$ cat src/rtl/ibex_xif_pkg.sv
// Shared CSR-channel types and the CSR read-modify-write helper.
package ibex_xif_pkg;

    localparam int unsigned CSR_ADDR_W = 12;
    localparam int unsigned CSR_DATA_W = 32;

    // CSR numbers the responder maps by default
    typedef enum logic [CSR_ADDR_W-1:0] {
        CSR_XSCRATCH0 = 12'h7C0,
        CSR_XCYCLE    = 12'h7D0
    } csr_num_e;

    // CSR operation encoding
    typedef enum logic [1:0] {
        CSR_OP_READ  = 2'b00,
        CSR_OP_WRITE = 2'b01,
        CSR_OP_SET   = 2'b10,
        CSR_OP_CLEAR = 2'b11
    } csr_op_e;

    // Response payload returned with the rvalid strobe
    typedef struct packed {
        logic                  illegal;
        logic [CSR_DATA_W-1:0] rdata;
    } csr_resp_t;

    // New register value after applying op to old with operand wdata
    function automatic logic [CSR_DATA_W-1:0] csr_apply_op(
        input csr_op_e               op,
        input logic [CSR_DATA_W-1:0] old,
        input logic [CSR_DATA_W-1:0] wdata
    );
        logic [CSR_DATA_W-1:0] res;
        res = old;
        case (op)
            CSR_OP_WRITE: res = wdata;
            CSR_OP_SET:   res = old | wdata;
            CSR_OP_CLEAR: res = old & ~wdata;
            default:      res = old;
        endcase
        return res;
    endfunction

endpackage

$ cat src/rtl/core_ibex_xif_csr_responder.sv
// CSR access responder: scratch CSR bank plus read-only cycle counter,
// one outstanding access, pre-op value returned after a fixed latency.
module core_ibex_xif_csr_responder
    import ibex_xif_pkg::*;
#(
    parameter int unsigned NUM_SCRATCH  = 4,
    parameter logic [11:0] BASE_ADDR    = CSR_XSCRATCH0,
    parameter logic [11:0] CYCLE_ADDR   = CSR_XCYCLE,
    parameter int unsigned RESP_LATENCY = 1
) (
    input  logic        clk_i,
    input  logic        rst_i,
    input  logic        csr_access_i,
    output logic        csr_ready_o,
    input  logic [11:0] csr_addr_i,
    input  logic [1:0]  csr_op_i,
    input  logic [31:0] csr_wdata_i,
    output logic        csr_rvalid_o,
    output logic [31:0] csr_rdata_o,
    output logic        csr_illegal_o
);

    localparam int unsigned LAT_W    = 4;
    localparam int unsigned LAT_LOAD = (RESP_LATENCY > 1) ? RESP_LATENCY - 2 : 0;
    localparam logic [11:0] CYCLE_OFF = CYCLE_ADDR - BASE_ADDR;

    typedef enum logic [1:0] {
        IDLE = 2'd0,
        WAIT = 2'd1,
        RESP = 2'd2
    } resp_state_e;

    // Parameter sanity checks at elaboration
    if (NUM_SCRATCH < 1 || NUM_SCRATCH > 16) begin : g_chk_num_scratch
        $error("NUM_SCRATCH must be within 1..16");
    end
    if (RESP_LATENCY < 1 || RESP_LATENCY > 15) begin : g_chk_latency
        $error("RESP_LATENCY must be within 1..15");
    end
    if (CYCLE_OFF < 12'(NUM_SCRATCH)) begin : g_chk_cycle_addr
        $error("CYCLE_ADDR overlaps the scratch range");
    end

    resp_state_e       state_q, state_d;
    logic [LAT_W-1:0]  lat_q, lat_d;
    logic [31:0]       scratch_q [NUM_SCRATCH];
    logic [31:0]       cycle_cnt;
    csr_resp_t         pend_q, resp_q, acc_resp;
    logic              ready_q, rvalid_q;

    logic              transfer;
    logic [11:0]       offset;
    logic              scratch_hit, cycle_hit, illegal;
    csr_op_e           op;
    logic [31:0]       scratch_rd;

    assign transfer = csr_access_i & ready_q;
    assign op       = csr_op_e'(csr_op_i);

    // Address decode and pre-op read value of the current request
    always_comb begin
        offset      = csr_addr_i - BASE_ADDR;
        scratch_hit = offset < 12'(NUM_SCRATCH);
        cycle_hit   = csr_addr_i == CYCLE_ADDR;
        illegal     = !(scratch_hit || (cycle_hit && op == CSR_OP_READ));
        scratch_rd  = '0;
        for (int unsigned i = 0; i < NUM_SCRATCH; i++) begin
            if (offset == 12'(i)) scratch_rd = scratch_q[i];
        end
        acc_resp.illegal = illegal;
        if (illegal)          acc_resp.rdata = '0;
        else if (scratch_hit) acc_resp.rdata = scratch_rd;
        else                  acc_resp.rdata = cycle_cnt;
    end

    // Next-state logic for the response sequencer
    always_comb begin
        state_d = state_q;
        lat_d   = lat_q;
        case (state_q)
            IDLE: begin
                if (transfer) begin
                    if (RESP_LATENCY > 1) begin
                        state_d = WAIT;
                        lat_d   = LAT_W'(LAT_LOAD);
                    end else begin
                        state_d = RESP;
                    end
                end
            end
            WAIT: begin
                if (lat_q == '0) state_d = RESP;
                else             lat_d   = lat_q - LAT_W'(1);
            end
            RESP:    state_d = IDLE;
            default: state_d = IDLE;
        endcase
    end

    // State, latency counter and registered handshake outputs
    always_ff @(posedge clk_i or posedge rst_i) begin
        if (rst_i) begin
            state_q  <= IDLE;
            lat_q    <= '0;
            ready_q  <= 1'b1;
            rvalid_q <= 1'b0;
        end else begin
            state_q  <= state_d;
            lat_q    <= lat_d;
            ready_q  <= (state_d == IDLE);
            rvalid_q <= (state_d == RESP);
        end
    end

    // Capture pending response on accept; publish it when entering RESP
    always_ff @(posedge clk_i or posedge rst_i) begin
        if (rst_i) begin
            pend_q <= '0;
            resp_q <= '0;
        end else begin
            if (transfer) pend_q <= acc_resp;
            if (state_d == RESP) resp_q <= (state_q == IDLE) ? acc_resp : pend_q;
        end
    end

    // Scratch register update committed on the accept edge
    always_ff @(posedge clk_i or posedge rst_i) begin
        if (rst_i) begin
            for (int unsigned i = 0; i < NUM_SCRATCH; i++) scratch_q[i] <= '0;
        end else begin
            for (int unsigned i = 0; i < NUM_SCRATCH; i++) begin
                if (transfer && scratch_hit && offset == 12'(i)) begin
                    scratch_q[i] <= csr_apply_op(op, scratch_q[i], csr_wdata_i);
                end
            end
        end
    end

    // Free-running cycle counter, wraps naturally
    always_ff @(posedge clk_i or posedge rst_i) begin
        if (rst_i) cycle_cnt <= '0;
        else       cycle_cnt <= cycle_cnt + 32'd1;
    end

    assign csr_ready_o   = ready_q;
    assign csr_rvalid_o  = rvalid_q;
    assign csr_rdata_o   = resp_q.rdata;
    assign csr_illegal_o = resp_q.illegal;

endmodule

$ cat config.mk
export PLATFORM = ihp-sg13g2
export DESIGN_NAME = core_ibex_xif_csr_responder
export DESIGN_NICKNAME = d
export VERILOG_FILES = /design/src/rtl/ibex_xif_pkg.sv /design/src/rtl/core_ibex_xif_csr_responder.sv
export SDC_FILE = /design/constraint.sdc
export NUM_CORES = 1
export LEC_CHECK = 0
export BUFFER_PORTS_ARGS = -buffer_cell sg13g2_buf_2
export CAP_MARGIN = 20
export CORE_UTILIZATION = 39
export CTS_BUF_LIST = sg13g2_buf_8
export DETAILED_ROUTE_END_ITERATION = 7
export HOLD_SLACK_MARGIN = 0.03
export SETUP_SLACK_MARGIN = 0.05
export SLEW_MARGIN = 20
export SYNTH_ARGS = -nofsm -noshare
export SYNTH_HDL_FRONTEND = slang
export SYNTH_SLANG_ARGS = --single-unit
$ cat constraint.sdc
create_clock -name clk_i -period 5.5 [get_ports clk_i]
set_input_delay 1.1 -clock clk_i [delete_from_list [all_inputs] [get_ports clk_i]]
set_output_delay 1.1 -clock clk_i [all_outputs]
set_load 0.02 [all_outputs]
== Yosys cells after proc, flatten, opt, wreduce, memory -nomap -nowiden ==
Cells that the tools add are included.
Cells by class
  mux-type cells: 14
  equal/unequal tests: 9
  bitwise logic cells: 11
  reduce and logical (&&, ||, !) cells: 19
  order comparisons: 1
  add/subtract/negate cells: 3
Operators by type and width (number)
  32-bit one-hot mux with 3 select lines: 4
  32-bit two-way mux: 6
  32-bit bitwise AND: 4
  32-bit bitwise OR: 4
  33-bit two-way mux: 1
  32-bit by 1-bit adder with 32-bit output (second input constant): 1
  32-bit NOT: 1
  12-bit by 2-bit equality test with 1-bit output (second input constant): 2
  12-bit by 1-bit equality test with 1-bit output (second input constant): 1
  12-bit by 11-bit equality test with 1-bit output (second input constant): 1
  12-bit zero test: 1
  12-bit by 3-bit less-than comparator with 1-bit output (second input constant): 1
  12-bit by 11-bit subtractor with 12-bit output (second input constant): 1
  2-bit AND reduction: 5
  2-bit equality test (second input constant): 3
  1-bit logical AND: 6
  2-bit zero test: 3
  2-bit by 1-bit equality test with 1-bit output (second input constant): 2
  4-bit zero test: 1
  2-bit two-way mux: 2
  2-bit one-hot mux with 2 select lines: 1
  4-bit by 1-bit subtractor with 4-bit output (second input constant): 1
  3-bit nonzero test: 1
  1-bit bitwise AND: 1
  other kinds (3): 3
Word-level totals
  output and inout port bits: 35
  flip-flop bits (word level): 234
  bits of input ports: 49
  logic and storage cells: 70

== Depth between registers and ports, before layout ==
Gate-level depths: netlist of run 1.
  word-level depth: 9
  mapped depth: 9
  depth with buffers taken out: 5

== Worst setup path before layout of run 1 ==
OpenSTA, ideal clock, no wires.
  kind: input-to-reg
  from: input csr_addr_i[7]
  to: register scratch_q[20] in the netlist's numbering
  setup slack: 3371 ps
  stages on the path: 8
  path buffers: 3
  library setup time: 135 ps
  arrival: 1993 ps
  cell sequence: and4_1 > nand4_1 > buf_2 > nor4_2 > nor2b_1 > buf_2 > buf_8 > a221oi_1
Between the ends
  cells in the longest elaborated chain, start to end: 5
RTL lines
  from (decl): RTL line core_ibex_xif_csr_responder.sv:15  | input logic [11:0] csr_addr_i,
  12-bit by 11-bit subtractor with 12-bit output *: RTL line core_ibex_xif_csr_responder.sv:62  | offset = csr_addr_i - BASE_ADDR;
  12-bit by 3-bit less-than comparator with 1-bit output: RTL line core_ibex_xif_csr_responder.sv:63  | scratch_hit = offset < 12'(NUM_SCRATCH);
  1-bit logical AND: RTL line core_ibex_xif_csr_responder.sv:132  | if (transfer && scratch_hit && offset == 12'(i)) begin
  1-bit logical AND *: RTL line core_ibex_xif_csr_responder.sv:132
  2-bit AND reduction (no source line) *
  to (signal, indexed assignment): RTL line core_ibex_xif_csr_responder.sv:133  | scratch_q[i] <= csr_apply_op(op, scratch_q[i], csr_wdata_i);
  to (decl): RTL line core_ibex_xif_csr_responder.sv:46  | logic [31:0] scratch_q [NUM_SCRATCH];
Mark *: on every way between the ends. The rest lies on a longest branch, timed or not.
A chain may end at the register's enable or synchronous reset.

== Final worst setup path of run 1 ==
  from: input csr_addr_i[7]
  to: register scratch_q[87] in the netlist's numbering
The elaborated chain is that of the path after synthesis.

==> flow_summary_export.csv, run 1 <==
group,metric,value,unit
routing,wl_metal3,18800,um
power_and_ir_drop,p_sw,536,uW
yosys,syn_area,20800,um^2
yosys,postSynthAreaPerCell,18.6,um^2
sta,finalWorstSetupSlack,2.52,ns
floorplan,io_pins,84,
yosys,syn-num-nets,1169,
clock_network,cts_tree,"done",
cells_and_area,fillers,3114,
power_and_ir_drop,p_per_area,155,nW/um^2
yosys,synth-seq-cells,233,
yosys,yosysSeqAreaShare,0.548,
cells_and_area,fin_cells,1255,
cells_and_area,final_common_cell,"dfrbpq_1",
yosys,synth_warnings,1,
routing,drc,0,
routing,drt_pass1_iterations,4,
clock_network,cts_buffers,39,
yosys,synth_cell_type_count,30,
power_and_ir_drop,clock_power_share,0.285,
sta,slew_headroom,0.727,
clock_network,clk_path_buf_depth,3,
routing,drtIter0Drc,439,
routing,drt-metal2-wl,20100,um
min_path,whs_endpoint,"scratch_q[42]",
worst_setup_path,timing.rr.end,"scratch_q[87]",
clock_network,htreeDepth,3,
grt,grt_pass1_vias,8992,
clock_network,cts-root-buf,"buf_8",
grt,grt_max_degree,9,
routing,wl_metal4,615,um
run_status,run_status,"complete, no violations",
sta,setup_viol,0,
routing,viasPerCell,6.85,
sta,hold_viol,0,
clock_network,clk_pin_slew,0.03,ns
power_and_ir_drop,sw_frac_of_total,0.155,
power_and_ir_drop,leakage,1980,nW
min_path,min_from,"scratch_q[42]",
cells_and_area,nNetsFinal,1302,
place,routabilityCongestion,0.497,
power_and_ir_drop,internal_power,2.92,mW
grt,grt_use_total,0.0733,
place,io_buffers,83,
sta,drv_fanout,0,
floorplan,core,52400,um^2
clock_network,clkLatencyLatePin,0.28,ns
worst_setup_path,cp_max_fo,8,
worst_setup_path,arrival,3.12,ns
place,placed_cells,1212,
power_and_ir_drop,vdd_drop_max,0.00239,V
cells_and_area,final_cell_mix,"dfrbpq_1, a21oi_1, buf_1, o21ai_1, nand2_1",
place,place_ws,2.29,ns
yosys,yosysTopAreaCell,"dfrbpq_1",
power_and_ir_drop,comb_power_share,0.049,
floorplan,rows,60,
min_path,hold_path_class,"reg2reg",
clock_network,cts_resized,0,
routing,wl_per_cell,31.5,um
yosys,syn_inst,1120,
sta,finalWorstPathRequiredPeriod,2.98,ns
floorplan,tapCellCount,0,
routing,drtAntennaViolNets,0,
sta,max_freq,336,MHz
floorplan,die_h,266,um
sta,period_share,0.541,
worst_setup_path,startpoint_type,"primary input",
floorplan,fp.dieW,266,um
worst_setup_path,worstSetupPathType,"in2reg",
yosys,yosysTopAreaCellShare,0.548,
floorplan,start_util,0.398,
cells_and_area,diodes,0,
worst_setup_path,reg2reg_slack,3.43,ns
sta,rsz0062_at_grt,"no",
clock_network,ctsHoldBuffers,0,
run,maxCapViolCount,0,
sta,fin_setup_tns,0,ns
cells_and_area,drive_gt1_frac,0.105,
worst_setup_path,r2r-start,"csr_ready_o",
power_and_ir_drop,seqPwrFrac,0.667,
routing,vias,8598,
clock_network,cts_sinks,233,
grt,grt_pass1_wl,61400,um
yosys,synth_area_leaders,"dfrbpq_1, a21oi_1, mux4_1, o21ai_1, nand2_1",
cells_and_area,syn_to_final_growth,7.27,%
worst_setup_path,end_kind,"flip-flop",
sta,tightestPinTransition,0.685,ns
floorplan,die-area,70900,um^2
clock_network,post-cts-setup-buffer-count,0,
grt,overflow,0,
routing,drt_wl_total,39500,um
grt,antenna_found_initial,0,
sta,fin_skew,0.00892,ns
worst_setup_path,worst_ep_required_time,5.65,ns
sta,drv_slew,0,
place,place_hpwl,30700,um
worst_setup_path,rr_worst_depth,9,
min_path,min_path_cells,2,
## synthesized netlist by cell type (all sizes together)
master  number
nand3b       6
and3         3
nor3         5
xor2        12
o21ai      100
nand2b       9
and2         6
buf        121
nor2        15
nand2       87
dfrbpq     233
a22oi       32
a21oi      218
nand4       10
a221oi      31
nand3       53
xnor2       19
mux2        33
and4         6
nor2b        2
mux4        32
inv         76
nor4         8
or2          3
## how the worst max path moves through the flow
stage                              from        endpoint  slack [ns]  cells past startpoint
final                     csr_addr_i[7]   scratch_q[87]        2.52                     10
after floorplan                   rst_i   csr_illegal_o        0.25                      1
after CTS                 csr_addr_i[7]   scratch_q[87]        2.59                     10
after detailed placement  csr_addr_i[7]   scratch_q[87]        2.29                     10
after global routing      csr_addr_i[7]   scratch_q[87]        2.42                     10
after global placement    csr_addr_i[7]  scratch_q[112]        2.46                      9
## routing by layer
metal / global-route usage / up-vias / part of all wire
Metal1: - / 4464 / -
Metal2: 0.172 / 4010 / 0.51
Metal3: 0.125 / 124 / 0.48
Metal4: 0 / 0 / 0.016
Metal5: 0 / - / 0
## registers in the layout (all words and copies together), names as in the netlist
signal	count
csr_illegal_o	1
csr_rdata_o	32
csr_ready_o	1
csr_rvalid_o	1
cycle_cnt	32
lat_q	4
pend_q	33
scratch_q	128
state_q	1
## critical path, stage by stage
cell and delay (ns):
buf_2 0.05, and4_1 0.17, nand4_1 0.32, nor4_1 0.48
buf_1 0.23, buf_1 0.19, buf_1 0.18, buf_1 0.20
a21oi_1 0.12, a21oi_1 0.09
## cells by family (layout without fill, tap and decap cells)
logic type | count (synthesis) | in the layout | share of synthesized area
buffers and inverters | 197 | 332 | 0.0761
DFF | 233 | 233 | 0.548
muxes | 65 | 65 | 0.0872
AOI/OAI and AO/OA | 381 | 381 | 0.177
xor gates and xnor gates | 31 | 31 | 0.0216
and+or+nand+nor | 213 | 213 | 0.0908
## power by group through the flow
stage | Sequential [mW] | Clock, mW | Combinational (mW)
4_1_cts | 2.31 | 0.986 | 0.168
2_1_floorplan | 2.35 | 0 | 0.119
3_5_place_dp | 2.33 | 0 | 0.167
5_1_grt | 2.30 | 1.05 | 0.182
3_3_place_gp | 2.33 | 0 | 0.165
6_report | 2.31 | 0.984 | 0.168
## final cells by class
cell class                      count  area [um^2]  area share
Sequential cell                   233        11400       0.511
Multi-Input combinational cell    690         7840       0.351
Timing Repair Buffer              213         1700      0.0759
Clock buffer                       41          967      0.0433
Inverter                           76          414      0.0185
Clock inverter                      2         23.6     0.00105
## metrics by stage
step / power (mW) / hold WS (ns) / cell area [um^2] / utilization
3_5_place_dp: 2.50 / 0.273 / 21400 / 0.408
2_1_floorplan: 2.47 / 0.255 / 20800 / -
5_1_grt: 3.54 / 0.291 / 22400 / 0.427
3_3_place_gp: 2.49 / 0.268 / 21400 / 0.408
6_report: 3.46 / 0.280 / 22400 / 0.427
4_1_cts: 3.46 / 0.282 / 22400 / 0.427
Power figures use the tool's default switching activity.
==> inputs of run 2 (changes only) <==
clock period = 2.8 ns   (was 5.5 ns; I/O delays follow)
==> flow_summary_export.csv, run 2 (same netlist as run 1, synthesis figures left out) <==
group,metric,value,unit
clock_network,htreeDepth,3,
power_and_ir_drop,power.total,6.80,mW
sta,fin_skew,0.00885,ns
worst_setup_path,cp_max_fo,8,
grt,grt_max_degree,9,
worst_setup_path,worstSetupPathType,"in2reg",
grt,grt_pass1_wl,62400,um
worst_setup_path,end_kind,"flip-flop",
worst_setup_path,startpoint_type,"primary input",
sta,fin_setup_tns,0,ns
place,place_ws,0.619,ns
sta,period_share,0.693,
routing,drt_wl_total,40100,um
sta,max_freq,515,MHz
routing,drt_pass1_iterations,4,
cells_and_area,final_cell_mix,"dfrbpq_1, a21oi_1, buf_1, o21ai_1, buf_2",
sta,timing.hold.ws,0.279,ns
grt,overflow,0,
clock_network,post-cts-setup-buffer-count,0,
cells_and_area,final_util,0.430,
clock_network,cts_sinks,233,
cells_and_area,final_common_cell,"dfrbpq_1",
power_and_ir_drop,p_per_area,302,nW/um^2
clock_network,cts-root-buf,"buf_8",
clock_network,clk_pin_slew,0.03,ns
sta,finalWorstSetupSlack,0.859,ns
routing,drc,0,
clock_network,cts_resized,0,
sta,drv_fanout,0,
cells_and_area,nNetsFinal,1319,
routing,viasPerCell,6.86,
floorplan,core,52400,um^2
routing,wl_metal3,18600,um
worst_setup_path,worst_ep_required_time,2.94,ns
sta,rsz0062_at_grt,"no",
grt,grt_pass1_vias,9144,
grt,antenna_found_initial,0,
place,routabilityCongestion,0.494,
cells_and_area,top_regs,"scratch_q: 128 flops, pend_q: 33 flops",
floorplan,io_pins,84,
power_and_ir_drop,leakage,1970,nW
routing,drtIter0Drc,489,
place,dpl_cell_area,21500,um^2
clock_network,cts_buffers,39,
place,place_hpwl,31300,um
floorplan,rows,60,
worst_setup_path,arrival,2.08,ns
sta,slew_headroom,0.785,
routing,wl_per_cell,31.6,um
sta,finalWorstPathRequiredPeriod,1.94,ns
cells_and_area,fillers,3107,
cells_and_area,fin_cells,1272,
cells_and_area,diodes,0,
sta,hold_viol,0,
run,maxCapViolCount,0,
clock_network,cts_tree,"done",
floorplan,die_h,266,um
power_and_ir_drop,vdd_drop_max,0.00316,V
floorplan,start_util,0.398,
grt,grt_use_total,0.0746,
cells_and_area,largest_reg_flops,128,
routing,drt-metal2-wl,20900,um
clock_network,ctsHoldBuffers,0,
sta,tightestPinTransition,0.538,ns
floorplan,tapCellCount,0,
clock_network,clkLatencyLatePin,0.28,ns
floorplan,die-area,70900,um^2
floorplan,fp.dieW,266,um
place,placed_cells,1229,
run_status,run_status,"complete, no violations",
cells_and_area,syn_to_final_growth,7.97,%
clock_network,clk_path_buf_depth,3,
cells_and_area,regMostFlops,"scratch_q",
cells_and_area,fin_area,22500,um^2
routing,wl_metal4,611,um
sta,setup_viol,0,
sta,drv_slew,0,
cells_and_area,drive_gt1_frac,0.112,
place,io_buffers,83,
min_path,hold_path_class,"reg2reg",
routing,vias,8731,
routing,drtAntennaViolNets,0,
==> run 2: path summary, 6_finish.rpt <==
check,from,endpoint,slack (ns),cells after the start
worst max-delay path,csr_addr_i[5],csr_rdata_o[24],0.86,8
worst min-delay path,lat_q[3],lat_q[3],0.28,2
worst max register to register,cycle_cnt[0],cycle_cnt[26],1.06,5
worst min register to register,lat_q[3],lat_q[3],0.28,2
max in group asynchronous,rst_i,scratch_q[54],1.46,5
min in group asynchronous,rst_i,cycle_cnt[3],0.71,3
==> run 2: final cells by class <==
type	count	area, um^2	share of cell area
clock buffers	41	967	0.0430
clock inverters	2	23.6	0.00105
inverters	76	419	0.0186
multi-input cells	690	7840	0.349
flip-flops and latches	233	11400	0.507
repair buffers	230	1840	0.0817
==> run 2: critical path, cell delays in order <==
cell and delay (ns):
buf_2 0.06, nor2_1 0.17, nand4_1 0.26, buf_1 0.16, or2_1 0.19, nand2b_1 0.30
buf_1 0.24, o21ai_1 0.15
==> run 2: routing by layer <==
| layer | track usage | vias to the layer above | share of wire |
|---|---|---|---|
| Metal2 | 0.179 | 4097 | 0.52 |
| Metal1 | - | 4492 | - |
| Metal4 | 0 | 0 | 0.015 |
| Metal5 | 0 | - | 0 |
| Metal3 | 0.124 | 142 | 0.46 |
==> run 2: power by group <==
part           switching (mW)  internal, mW
combinational           0.201         0.134
clock                   0.843          1.09
sequential             0.0148          4.52
total                    1.06          5.74
==> inputs of run 3 (changes only) <==
clock period = 1.59 ns   (was 2.8 ns; I/O delays follow)
==> flow_summary_export.csv, run 3 (same netlist as run 1, synthesis figures left out) <==
group,metric,value,unit
place,place_hpwl,31600,um
sta,hold_viol,0,
power_and_ir_drop,leakage,1940,nW
clock_network,clk_pin_slew,0.03,ns
cells_and_area,drive_gt1_frac,0.161,
cells_and_area,final_util,0.448,
clock_network,clkLatencyLatePin,0.28,ns
sta,drv_slew,0,
run,maxCapViolCount,0,
routing,drtAntennaViolNets,0,
routing,drt_wl_total,41000,um
worst_setup_path,r2r-start,"csr_ready_o",
sta,finalWorstPathRequiredPeriod,1.42,ns
cells_and_area,syn_to_final_growth,12.5,%
routing,drtIter0Drc,440,
routing,viasPerCell,6.79,
worst_setup_path,worstSetupPathType,"reg2reg",
cells_and_area,final_common_cell,"dfrbpq_1",
place,dpl_cell_area,22400,um^2
power_and_ir_drop,power.total,12.0,mW
sta,slew_headroom,0.878,
min_path,hold_path_class,"in2reg",
floorplan,start_util,0.398,
sta,max_freq,706,MHz
sta,tightestPinTransition,0.307,ns
sta,setup_viol,0,
clock_network,cts_buffers,39,
clock_network,cts_sinks,233,
cells_and_area,largest_reg_flops,128,
floorplan,rows,60,
floorplan,die-area,70900,um^2
power_and_ir_drop,vdd_drop_max,0.00561,V
sta,fin_setup_tns,0,ns
clock_network,clk_path_buf_depth,3,
min_path,min_from,"csr_wdata_i[29]",
grt,grt_pass1_wl,63600,um
worst_setup_path,startpoint_type,"flip-flop",
clock_network,htreeDepth,3,
floorplan,core,52400,um^2
grt,grt_pass1_vias,9278,
cells_and_area,multi_input_area,7840,um^2
sta,fin_skew,0.00923,ns
worst_setup_path,worst_ep_required_time,1.72,ns
cells_and_area,nNetsFinal,1354,
grt,grt_use_total,0.0760,
cells_and_area,diodes,0,
routing,vias,8874,
cells_and_area,regMostFlops,"scratch_q",
cells_and_area,fin_area,23500,um^2
place,io_buffers,83,
worst_setup_path,arrival,1.55,ns
routing,wl_per_cell,31.3,um
place,routabilityCongestion,0.498,
floorplan,die_h,266,um
cells_and_area,seq_area,11400,um^2
routing,drt_pass1_iterations,5,
worst_setup_path,end_kind,"flip-flop",
clock_network,cts-root-buf,"buf_8",
grt,grt_max_degree,9,
clock_network,ctsHoldBuffers,0,
grt,overflow,0,
routing,drc,0,
grt,antenna_found_initial,0,
worst_setup_path,crit_start,"csr_ready_o",
cells_and_area,final_cell_mix,"dfrbpq_1, a21oi_1, buf_2, buf_1, o21ai_1",
floorplan,tapCellCount,0,
power_and_ir_drop,p_per_area,513,nW/um^2
worst_setup_path,cp_max_fo,8,
floorplan,fp.dieW,266,um
cells_and_area,fillers,3067,
sta,rsz0062_at_grt,"no",
sta,period_share,0.891,
cells_and_area,top_regs,"scratch_q: 128 flops, pend_q: 33 flops",
clock_network,cts_tree,"done",
sta,drv_fanout,0,
run_status,run_status,"complete, no violations",
floorplan,io_pins,84,
[run 3: critical path, cell delays in order, from the launching register on]
cell and delay [ns]:
dfrbpq_1 0.19, inv_1 0.05, nand2_1 0.16, buf_1 0.14, buf_1 0.20, buf_1 0.19, buf_1 0.21, nand2_1 0.09
o21ai_1 0.05
[run 3: metal layers]
metal,share of wire,wire [um],GRT usage
Metal2,0.51,21000,0.182
Metal3,0.47,19300,0.127
Metal4,0.016,655,0
Metal5,0.00059,24,0
[run 3: layout make-up]
| class | instances | area share |
|---|---|---|
| clock buffers | 41 | 0.0412 |
| clock inverters | 2 | 0.00101 |
| flip-flops and latches | 233 | 0.487 |
| inverters | 76 | 0.0182 |
| repair buffers | 265 | 0.118 |
| multi-input cells | 690 | 0.334 |
[run 3: through the flow]
stage	worst slack, ns	instances	hold WS [ns]
2_1_floorplan	0.243	1120	0.255
3_3_place_gp	-0.0242	1262	0.269
3_5_place_dp	-0.0475	1262	0.274
4_1_cts	0.127	1305	0.216
5_1_grt	0.109	1307	0.213
6_report	0.173	1307	0.244
[run 3: timing repair]
item | CTS | global route
setup buffers | 0 | 2
endpoints found under the setup margin | 0 | 5
gates resized for setup | 0 | 0
[run 3: power by group]
group	internal, mW	total (mW)	switching [mW]
Clock	1.92	3.41	1.49
Sequential	7.95	7.98	0.0249
Combinational	0.271	0.632	0.361
[run 3: path summary, 6_finish.rpt]
kind                       slack (ns)             end  cells past startpoint
max in group asynchronous        0.75   scratch_q[72]                      5
min reg2reg                      0.28        lat_q[3]                      2
min                              0.24   scratch_q[29]                      2
min in group asynchronous        0.36  csr_rdata_o[1]                      3
max                              0.17      pend_q[18]                      8
max reg2reg                      0.17      pend_q[18]                      8
